--- src/rtl/im_loader_pkg.sv ---
// Shared constants and state encoding for the instruction-memory loader.
package im_loader_pkg;

    localparam int unsigned DepthWords  = 2048;
    localparam int unsigned CntWDefault = 12;
    localparam int unsigned AddrW       = 11;

    typedef enum logic [2:0] {
        StIdle  = 3'd0,
        StCntHi = 3'd1,
        StCntLo = 3'd2,
        StData  = 3'd3,
        StWrite = 3'd4,
        StDone  = 3'd5
    } state_e;

endpackage

--- src/rtl/im_loader.sv ---
// Loads a length-prefixed big-endian byte stream into the instruction RAM write port.
module im_loader
    import im_loader_pkg::*;
#(
    parameter int unsigned DEPTH_WORDS = DepthWords,
    parameter int unsigned CNT_W       = CntWDefault
) (
    input  logic        clk_i,
    input  logic        reset_i,
    input  logic        start_i,
    input  logic [7:0]  byte_in_i,
    input  logic        byte_valid_i,
    output logic        byte_ready_o,
    output logic        we_o,
    output logic [12:2] waddr_o,
    output logic [31:0] wdata_o,
    output logic        busy_o,
    output logic        done_o,
    output logic        err_o
);

    state_e             state_q, state_d;
    logic [7:0]         cnt_hi_q, cnt_hi_d;
    logic [CNT_W-1:0]   remaining_q, remaining_d;
    logic [1:0]         idx_q, idx_d;
    logic [23:0]        buf_q, buf_d;
    logic [31:0]        wdata_q, wdata_d;
    logic [AddrW-1:0]   waddr_q, waddr_d;
    logic               busy_q, busy_d;
    logic               err_q, err_d;

    logic [15:0]        n_count;
    logic               xfer;

    always_ff @(posedge clk_i) begin
        if (reset_i) begin
            state_q     <= StIdle;
            cnt_hi_q    <= '0;
            remaining_q <= '0;
            idx_q       <= '0;
            buf_q       <= '0;
            wdata_q     <= '0;
            waddr_q     <= '0;
            busy_q      <= 1'b0;
            err_q       <= 1'b0;
        end else begin
            state_q     <= state_d;
            cnt_hi_q    <= cnt_hi_d;
            remaining_q <= remaining_d;
            idx_q       <= idx_d;
            buf_q       <= buf_d;
            wdata_q     <= wdata_d;
            waddr_q     <= waddr_d;
            busy_q      <= busy_d;
            err_q       <= err_d;
        end
    end

    // Ready depends on state only, so there is no path from byte_valid_i to byte_ready_o.
    always_comb begin
        byte_ready_o = (state_q == StCntHi) || (state_q == StCntLo) || (state_q == StData);
        we_o         = (state_q == StWrite);
        done_o       = (state_q == StDone);
        busy_o       = busy_q;
        err_o        = err_q;
        waddr_o      = waddr_q;
        wdata_o      = wdata_q;
    end

    assign xfer    = byte_valid_i && byte_ready_o;
    assign n_count = {cnt_hi_q, byte_in_i};

    always_comb begin
        state_d     = state_q;
        cnt_hi_d    = cnt_hi_q;
        remaining_d = remaining_q;
        idx_d       = idx_q;
        buf_d       = buf_q;
        wdata_d     = wdata_q;
        waddr_d     = waddr_q;
        busy_d      = busy_q;
        err_d       = err_q;

        case (state_q)
            StIdle: begin
                if (start_i) begin
                    state_d = StCntHi;
                    busy_d  = 1'b1;
                    err_d   = 1'b0;
                    waddr_d = '0;
                    idx_d   = '0;
                end
            end
            StCntHi: begin
                if (xfer) begin
                    cnt_hi_d = byte_in_i;
                    state_d  = StCntLo;
                end
            end
            StCntLo: begin
                if (xfer) begin
                    if (n_count == 16'd0) begin
                        state_d = StDone;
                        busy_d  = 1'b0;
                    end else if (32'(n_count) > DEPTH_WORDS) begin
                        err_d   = 1'b1;
                        busy_d  = 1'b0;
                        state_d = StIdle;
                    end else begin
                        remaining_d = n_count[CNT_W-1:0];
                        state_d     = StData;
                    end
                end
            end
            StData: begin
                if (xfer) begin
                    buf_d = {buf_q[15:0], byte_in_i};
                    idx_d = idx_q + 2'd1;
                    if (idx_q == 2'd3) begin
                        wdata_d = {buf_q, byte_in_i};
                        state_d = StWrite;
                    end
                end
            end
            StWrite: begin
                waddr_d = waddr_q + AddrW'(1);
                idx_d   = '0;
                if (remaining_q != '0) begin
                    remaining_d = remaining_q - CNT_W'(1);
                end
                if (remaining_q <= CNT_W'(1)) begin
                    state_d = StDone;
                    busy_d  = 1'b0;
                end else begin
                    state_d = StData;
                end
            end
            StDone: begin
                state_d = StIdle;
            end
            default: begin
                state_d = StIdle;
                busy_d  = 1'b0;
            end
        endcase
    end

endmodule

--- config.mk ---
export PLATFORM = asap7
export DESIGN_NAME = im_loader
export DESIGN_NICKNAME = d
export VERILOG_FILES = /design/src/rtl/im_loader_pkg.sv /design/src/rtl/im_loader.sv
export SDC_FILE = /design/constraint.sdc
export NUM_CORES = 1
export LEC_CHECK = 0
export BUFFER_PORTS_ARGS = -buffer_cell BUFx2_ASAP7_75t_R
export CORE_MARGIN = 0.5
export CORE_UTILIZATION = 40
export CORNER = BC
export CTS_BUF_LIST = BUFx2_ASAP7_75t_R
export DETAILED_ROUTE_END_ITERATION = 6
export GPL_TIMING_DRIVEN = 1
export PLACE_DENSITY = 0.65
export SYNTH_ARGS = -nofsm -noshare
export SYNTH_HDL_FRONTEND = slang
export SYNTH_SLANG_ARGS = --single-unit
--- constraint.sdc ---
# times in ps, capacitances in fF
create_clock -name clk_i -period 367 [get_ports clk_i]
set_input_delay 55.05 -clock clk_i [delete_from_list [all_inputs] [get_ports clk_i]]
set_output_delay 55.05 -clock clk_i [all_outputs]
set_load 2 [all_outputs]
==> flow_summary_export.csv, run 1 <==
group,metric,value,unit
run_status,status,"finished, final reports clean",
setup_path,crit_start,"state_q[0]",
yosys,synth-seq-cells,94,
die,initial_core_util,0.4043,
final_layout,syn_to_final_growth,8.675,%
setup_path,crit_path_max_fanout,21,
yosys,yosys.area.top_type,"DFFHQNx1",
yosys,synth-warning-count,1,
die,die_area,190.0,sq um
hold_path,min_to,"buf_q[4]",
setup_path,cp-end-kind,"output pin",
cts,cts_root_buf,"BUFx2",
power,clockPowerShare,0.160,
cts,htreeDepth,3,
final_layout,fill_cells,843,
cts,cts_hold_buf,0,
timing,period_needed,336.6,ps
routing,route.detailed.drc,0,
power,p_sw_frac,0.3929,
cts,ctsResizeCount,0,
die,die_w,13.78,um
global_routing,grt_start_max_net_pins,63,
power,combPwrFrac,0.400,
final_layout,layout.cells.most_common,"DFFHQNx1",
timing,rsz0062_at_grt,"false",
power,intPower,0.7319,mW
timing,worst_pin_slew,98.08,ps
setup_path,r2r_slack,86,ps
timing,finalSetupViolations,0,
global_routing,grt_pass1_wl,1960,um
die,num_rows,47,
power,leakage,44.98,nW
setup_path,cp.arrival,282,ps
placed_design,dp_slack,70.41,ps
cts,cts_tree,"done",
routing,vias,4516,
timing,hold_viol_final,0,
placed_design,dp_hpwl,836.9,um
timing,period_share,0.9171,
hold_path,hold_depth,2,
yosys,ys_seq_area_frac,0.4193,
yosys,synth_cell_types,38,
placed_design,gp_congestion,0.5140,
setup_path,crit_required,312,ps
final_layout,drive_above_1_share,0.3448,
yosys,synth_cells,506,
yosys,synth_area_leaders,"DFFHQNx1 (42%), OA211x2 (12%), NAND2x1 (7.2%), INVx1 (5.0%), OR3x1 (4.8%)",
routing,drtIter0Drc,165,
yosys,synthDominantCellAreaShare,0.4193,
yosys,synth_nets,518,
routing,wl_per_cell,1.879,um
die,ioPinCount,60,
cts,clk_path_buf_depth,2,
yosys,avgSynthCellArea,0.1292,sq um
power,irDropWorstVdd,4.620,mV
global_routing,overflow,0,
cts,clk_latency,53,ps
die,fp.dieH,13.78,um
setup_path,r2r_start,"state_q[0]",
timing,relSlewSlack,0.6935,
yosys,ys_async_sr_fraction,0,
cts,cts_made_buffers,9,
yosys,synth_flop_cell,"DFFHQNx1",
cts,postCtsSetupRepairBufs,0,
routing,vias_per_cell,7.002,
global_routing,grt_usage,0.07972,
setup_path,timing.rr.end,"remaining_q[4]",
routing,dr.pass1.iters,4,
final_layout,nets,558,
timing,fmax,2971,MHz
cts,cts.sink_count,94,
cts,path_clk_slew,39,ps
setup_path,ff2ff_path_depth,5,
global_routing,grt_pass1_vias,4071,
power,seqPwrFrac,0.440,
routing,wl,1212,um
placed_design,portBuffers,59,
hold_path,min_from,"byte_in_i[4]",
routing,ant_nets,0,
final_layout,num_antenna_cells,0,
die,core,161.7,sq um
power,power.net_switching,0.4737,mW
setup_path,crit_type,"reg -> out",
yosys,syn-cell-area,65.38,sq um
final_layout,final_cell_mix,"DFFHQNx1 (94), INVx1 (74), OA211x2 (68), BUFx2 (68), NAND2x1 (54)",
timing,worst_slack,30.41,ps
run,cap_violations,0,
hold_path,hp-class,"in -> reg",
timing,setup_tns,0,ps
power,powerDensity,16970,nW/um^2
setup_path,worstSetupStartpointType,"flop",
timing,maxSlewViolCount,0,
timing,fin_hold_ws,24.54,ps
timing,fin_worst_skew,5.721,ps
## per-stage QoR
stage	power [mW]	cells	utilization	instance area, sq um
2_1_floorplan	1.001	506	-	65.38
4_1_cts	1.205	645	0.4392	71.03
3_5_place_dp	1.022	629	0.4301	69.56
6_report	1.206	645	0.4393	71.05
3_3_place_gp	1.017	629	0.4301	69.56
5_1_grt	1.244	645	0.4393	71.05
## state kept, by name (all words and copies together), names as in the netlist
register	cells
cnt_hi_q	8
busy_o	1
remaining_q	12
state_q	3
err_o	1
waddr_o	11
buf_q	24
wdata_o	32
idx_q	2
## worst max-delay path, stage by stage, from the launching register on
cell and delay (ps):
DFFHQNx1 70, NAND2x1 39, OR2x2 49, INVx2 38, BUFx2 27
## cells by family after synthesis
logic type      Yosys count  share of synthesized area
xor+xnor                  3                   0.007360
compound gates          123                     0.2252
buf+inv                 111                     0.1037
simple gates            175                     0.2444
flops                    94                     0.4193
## how the worst max path moves through the flow
stage          cells after the start             end
2_1_floorplan                      6  remaining_q[8]
3_3_place_gp                       4            we_o
3_5_place_dp                       4            we_o
4_1_cts                            4            we_o
5_1_grt                            4            we_o
6_report                           4            we_o
## power groups by stage
stage / registers, mW / clock network, mW / logic, mW
after global routing: 0.534 / 0.207 / 0.503
after detailed placement: 0.545 / 0 / 0.477
after floorplan: 0.526 / 0 / 0.476
after CTS: 0.530 / 0.196 / 0.479
final: 0.530 / 0.193 / 0.483
after global placement: 0.544 / 0 / 0.473
## cells in the mapped netlist (4+ instances only)
master,n
DFFHQNx1,94
AND2x2,12
NOR2x1,24
AO21x1,17
AO32x1,6
OR2x2,10
AND4x1,6
BUFx6f,4
INVx1,75
NAND2x1,54
AOI21x1,5
BUFx2,22
OAI21x1,5
OR4x1,5
OA211x2,68
BUFx8,5
OA21x2,6
BUFx3,4
AND3x1,15
OR3x1,36
## routing by layer
| metal | global-route usage | vias up | wire length [um] |
|---|---|---|---|
| M7 | 0 | - | 0 |
| M6 | 0 | 0 | 0 |
| M5 | 0.03350 | 0 | 42 |
| M4 | 0.02116 | 47 | 91 |
| M3 | 0.1410 | 212 | 554 |
| M2 | 0.1968 | 2442 | 523 |
| M1 | - | 1815 | - |
## layout make-up
type	instances	area, sq um	share of cell area
clock buffer	9	0.6561	0.009235
timing repair buffer	64	4.855	0.06834
tap	94	2.741	0.03858
multi-input combinational	301	31.19	0.4389
sequential	94	27.41	0.3858
clock inverter	7	0.8165	0.01149
inverter	76	3.383	0.04761
Note: power is estimated with default switching activity, not from simulation.
==> run 2: changes to the inputs <==
--- a/config.mk
+++ b/config.mk
@@ -11,7 +11,6 @@
 export CORNER = BC
 export CTS_BUF_LIST = BUFx2_ASAP7_75t_R
 export DETAILED_ROUTE_END_ITERATION = 6
-export GPL_TIMING_DRIVEN = 1
 export PLACE_DENSITY = 0.65
 export SYNTH_ARGS = -nofsm -noshare
 export SYNTH_HDL_FRONTEND = slang
==> constraint.sdc (replaced) <==
# times in ps, capacitances in fF
create_clock -name clk_i -period 390 [get_ports clk_i]
set_input_delay 58.5 -clock clk_i [delete_from_list [all_inputs] [get_ports clk_i]]
set_output_delay 58.5 -clock clk_i [all_outputs]
set_load 2 [all_outputs]
==> run 2 against run 1 <==
- die area unchanged
- largest power group unchanged
- hold slack better by 6.6 ps
- clock power down 8%
==> flow_summary_export.csv, run 2 (synthesis gave the netlist of run 1 again) <==
group,metric,value,unit
global_routing,overflow,0,
final_layout,layout.cells.most_common,"DFFHQNx1",
die,core,161.7,sq um
routing,vias,4512,
cts,cts_made_buffers,9,
final_layout,final_cell_mix,"DFFHQNx1 (94), INVx1 (75), BUFx2 (70)",
cts,cts_hold_buf,0,
timing,period_needed,364.2,ps
placed_design,portBuffers,59,
cts,htreeDepth,3,
die,initial_core_util,0.4043,
timing,worst_pin_slew,172.7,ps
global_routing,grt_pass1_vias,4094,
cts,cts.sink_count,94,
cts,cts_root_buf,"BUFx2",
placed_design,dp_hpwl,831.3,um
timing,finalSetupViolations,0,
die,fp.dieH,13.78,um
timing,setup_tns,0,ps
power,leakage,44.63,nW
die,ioPinCount,60,
timing,hold_viol_final,0,
timing,period_share,0.9340,
die,die_area,190.0,sq um
setup_path,cp_cell_sequence,"NAND2x1, OR2x2, INVx1, BUFx2",
timing,rsz0062_at_grt,"false",
setup_path,crit_path_max_fanout,21,
routing,drtIter0Drc,203,
hold_path,hp-class,"in -> reg",
cts,ctsResizeCount,0,
cts,clk_path_buf_depth,2,
cts,cts_tree,"done",
final_layout,nets,557,
final_layout,drive_above_1_share,0.3418,
final_layout,fill_cells,860,
final_layout,syn_to_final_growth,8.073,%
routing,wl_per_cell,1.890,um
timing,maxSlewViolCount,0,
routing,ant_nets,0,
routing,dr.pass1.iters,4,
setup_path,cp.arrival,306,ps
setup_path,r2r_slack,91,ps
die,die_w,13.78,um
global_routing,grt_usage,0.07904,
final_layout,num_antenna_cells,0,
routing,wl,1217,um
setup_path,worstSetupStartpointType,"flop",
setup_path,max_stage_delay,69,ps
timing,relSlewSlack,0.4604,
setup_path,crit_required,332,ps
timing,fin_worst_skew,5.780,ps
cts,path_clk_slew,34,ps
power,irDropWorstVdd,3.844,mV
placed_design,gp_congestion,0.5186,
final_layout,largest_reg_flops,32,
timing,fmax,2745,MHz
run_status,status,"finished, final reports clean",
setup_path,crit_type,"reg -> out",
run,cap_violations,0,
timing,fin_hold_ws,31.17,ps
global_routing,grt_pass1_wl,1956,um
die,num_rows,47,
setup_path,cp-end-kind,"output pin",
setup_path,worst_path_max_delay_cell,"DFFHQNx1",
routing,vias_per_cell,7.006,
cts,postCtsSetupRepairBufs,0,
power,powerDensity,16020,nW/um^2
routing,route.detailed.drc,0,
cts,clk_latency,52,ps
global_routing,grt_start_max_net_pins,74,
## run 2: cell types whose count changed in the layout (fill, tap and decap cells not counted)
cell / delta
BUFx2: +2
INVx2: -1
CKINVDCx5p33: -1
INVx5: +2
INVx3: -2
INVx6: -1
BUFx6f: -1
INVx1: +1
## run 2: path summary, 6_finish.rpt
check | from | to | depth (start not counted)
min reg2reg | waddr_o[11] | waddr_o[11] | 1
max reg2reg | state_q[0] | remaining_q[9] | 6
min | byte_in_i[4] | cnt_hi_q[4] | 2
max | state_q[0] | we_o | 4
## run 2: power by group
part	internal [mW]	switching, mW
sequential	0.441	0.0577
clock	0.0469	0.131
combinational	0.205	0.251
## run 2: metal layers
| metal | GRT usage | vias up | wire length [um] |
|---|---|---|---|
| M1 | - | 1813 | - |
| M2 | 0.1927 | 2432 | 520 |
| M3 | 0.1431 | 220 | 567 |
| M4 | 0.02012 | 47 | 89 |
| M5 | 0.03242 | 0 | 40 |
| M6 | 0 | 0 | 0 |
| M7 | 0 | - | 0 |
## run 2: cell type report
type                    count  area (sq um)  area share
multi-input cells         301         31.19      0.4414
flip-flops and latches     94         27.41      0.3879
repair buffers             63         4.709     0.06665
inverters                  76         3.368     0.04767
well taps                  94         2.741     0.03879
clock buffers              11        0.8019     0.01135
clock inverters             5        0.4374    0.006191
## run 2: metrics by stage
step	cell area [sq um]	utilization	total power, mW	worst slack (ps)	cells
after floorplan	65.38	-	0.9423	185.2	506
after global placement	69.42	0.4292	0.9587	97.14	628
after detailed placement	69.42	0.4292	0.9620	92.54	628
after CTS	70.65	0.4369	1.131	30.35	644
after global routing	70.65	0.4369	1.170	10.69	644
final	70.65	0.4369	1.132	25.75	644
## run 2: critical path, delay by kind of cell, from the launching register on
kind | cells | cell delay, ps
flops | 1 | 69
buf+inv | 2 | 90
simple gates | 2 | 86
==> run 3: changes to the inputs <==
--- a/config.mk
+++ b/config.mk
@@ -5,13 +5,14 @@
 export SDC_FILE = /design/constraint.sdc
 export NUM_CORES = 1
 export LEC_CHECK = 0
+export ABC_CLOCK_PERIOD_IN_PS = 390
 export BUFFER_PORTS_ARGS = -buffer_cell BUFx2_ASAP7_75t_R
 export CORE_MARGIN = 0.5
-export CORE_UTILIZATION = 40
+export CORE_UTILIZATION = 55
 export CORNER = BC
 export CTS_BUF_LIST = BUFx2_ASAP7_75t_R
 export DETAILED_ROUTE_END_ITERATION = 6
-export PLACE_DENSITY = 0.65
+export PLACE_DENSITY = 0.82
 export SYNTH_ARGS = -nofsm -noshare
 export SYNTH_HDL_FRONTEND = slang
 export SYNTH_SLANG_ARGS = --single-unit
==> run 3 against run 2 <==
- register-to-register slack gained 5 ps
- sequential cell count did not move
- via count rose by 0.89%
- setup slack gained 8.8 ps
- cell count down 2.3%
- sequential power about the same
- clock power about the same
- global-route usage rose by 2.3 points
- first-iteration DRC count shrank 28%
- count of clock-buffer cells in the layout did not move
==> flow_summary_export.csv, run 3 (synthesis gave the netlist of run 1 again) <==
group,metric,value,unit
cts,cts.sink_count,94,
die,die_area,141.7,sq um
hold_path,hp-class,"in -> reg",
setup_path,crit_path_max_fanout,21,
run_status,status,"finished, final reports clean",
routing,drtIter0Drc,146,
cts,ctsResizeCount,0,
hold_path,hold_depth,2,
setup_path,crit_required,332,ps
setup_path,ff2ff_path_depth,6,
cts,postCtsSetupRepairBufs,0,
setup_path,r2r_slack,96,ps
cts,cts_made_buffers,9,
power,seqPwrFrac,0.442,
setup_path,cp-end-kind,"output pin",
routing,route.detailed.drc,0,
setup_path,r2r_start,"state_q[0]",
setup_path,critPathTopFamily,"simple AND/OR/NAND/NOR gates",
placed_design,gp_congestion,0.5845,
die,fp.dieH,11.90,um
placed_design,portBuffers,59,
timing,hold_viol_final,0,
global_routing,grt_usage,0.1021,
routing,wl_per_cell,1.803,um
timing,fin_hold_ws,30.51,ps
global_routing,grt_pass1_wl,1874,um
routing,vias,4552,
timing,setup_tns,0,ps
power,p_total,1.127,mW
timing,period_needed,355.5,ps
die,ioPinCount,60,
global_routing,overflow,0,
timing,finalSetupViolations,0,
global_routing,grt_start_max_net_pins,74,
power,powerDensity,16060,nW/um^2
final_layout,layout.cells.most_common,"DFFHQNx1",
routing,routedLengthm2,456,um
die,core,117.2,sq um
routing,wl_m4,100,um
placed_design,dp_hpwl,773.7,um
setup_path,crit_type,"reg -> out",
power,clockPowerShare,0.157,
final_layout,drive_above_1_share,0.3406,
final_layout,largest_reg_flops,32,
hold_path,min_to,"cnt_hi_q[3]",
die,initial_core_util,0.5577,
setup_path,worstSetupStartpointType,"flop",
cts,clk_path_buf_depth,2,
final_layout,final_cell_mix,"DFFHQNx1 (94), INVx1 (75), BUFx2 (70)",
timing,relSlewSlack,0.5378,
power,intPower,0.6919,mW
timing,fin_worst_skew,4.324,ps
cts,clk_latency,51,ps
power,irDropWorstVdd,7.284,mV
setup_path,max_stage_delay,69,ps
timing,worst_pin_slew,147.9,ps
timing,rsz0062_at_grt,"false",
power,combPwrFrac,0.401,
setup_path,timing.rr.end,"remaining_q[6]",
routing,ant_nets,0,
cts,cts_tree,"done",
die,num_rows,40,
setup_path,cp_cell_sequence,"NAND2x1, OR2x2, INVx1, BUFx2",
hold_path,min_from,"byte_in_i[3]",
timing,worst_slack,34.52,ps
cts,htreeDepth,3,
timing,fmax,2813,MHz
global_routing,grt_pass1_vias,4098,
routing,dr_wl_m3,545,um
cts,path_clk_slew,34,ps
routing,dr.pass1.iters,4,
routing,wl,1134,um
setup_path,worst_path_max_delay_cell,"DFFHQNx1",
die,die_w,11.90,um
setup_path,cp_num_buf_inv,2,
setup_path,cp.arrival,297,ps
placed_design,dpl_cell_area,68.92,sq um
placed_design,dp_slack,93.74,ps
power,power.net_switching,0.4346,mW
timing,maxSlewViolCount,0,
timing,period_share,0.9115,
routing,vias_per_cell,7.237,
final_layout,syn_to_final_growth,7.314,%
final_layout,num_antenna_cells,0,
run,cap_violations,0,
cts,cts_hold_buf,0,
routing,highest_layer,"M5",
cts,cts_root_buf,"BUFx2",
final_layout,nets,556,
power,p_sw_frac,0.3858,
final_layout,stdcell_area,70.16,sq um
power,leakage,44.52,nW
## run 3: changes by cell type in the layout (fill, tap and decap cells not counted)
cell / before / now
BUFx3: 3 / 2
INVx2: 2 / 1
INVx6: 1 / 0
INVx4: 1 / 3
## run 3: final cells by class
cell class | count | area (sq um)
clock buffer | 11 | 0.8019
clock inverter | 5 | 0.4374
fill | 625 | 47.06
inverter | 76 | 3.368
multi-input combinational | 301 | 31.19
sequential | 94 | 27.41
tap | 80 | 2.333
timing repair buffer | 62 | 4.622
## run 3: per-layer routing
layer	global-route usage	up-vias
M7	0	-
M1	-	1811
M6	0	0
M3	0.1947	260
M2	0.2467	2428
M4	0.02752	53
M5	0.03227	0
## run 3: worst max path at each step
| stage | cells past startpoint | slack [ps] | start | endpoint |
|---|---|---|---|---|
| after floorplan | 6 | 185 | byte_in_i[5] | remaining_q[8] |
| after global placement | 4 | 99 | state_q[0] | we_o |
| after detailed placement | 4 | 94 | state_q[0] | we_o |
| after CTS | 4 | 34 | state_q[0] | we_o |
| after global routing | 4 | 20 | state_q[0] | we_o |
| final | 4 | 35 | state_q[0] | we_o |
## run 3: worst reg2reg max path: cells and delay by family, from the launching register on
| family | cells | stage delay (ps) |
|---|---|---|
| DFF | 1 | 69 |
| and+or+nand+nor | 2 | 89 |
| buffers and inverters | 1 | 57 |
| AOI/OAI and AO/OA | 3 | 71 |
## run 3: power by group through the flow
stage	sequential, mW	combinational [mW]	clock [mW]
after global placement	0.512	0.442	0
final	0.498	0.451	0.177
after CTS	0.498	0.448	0.178
after detailed placement	0.512	0.446	0
after global routing	0.502	0.472	0.187
after floorplan	0.495	0.448	0
## run 3: per-stage QoR
step | util | instances
after floorplan | - | 506
after global placement | 0.5879 | 613
after detailed placement | 0.5879 | 613
after CTS | 0.5985 | 629
after global routing | 0.5985 | 629
final | 0.5985 | 629
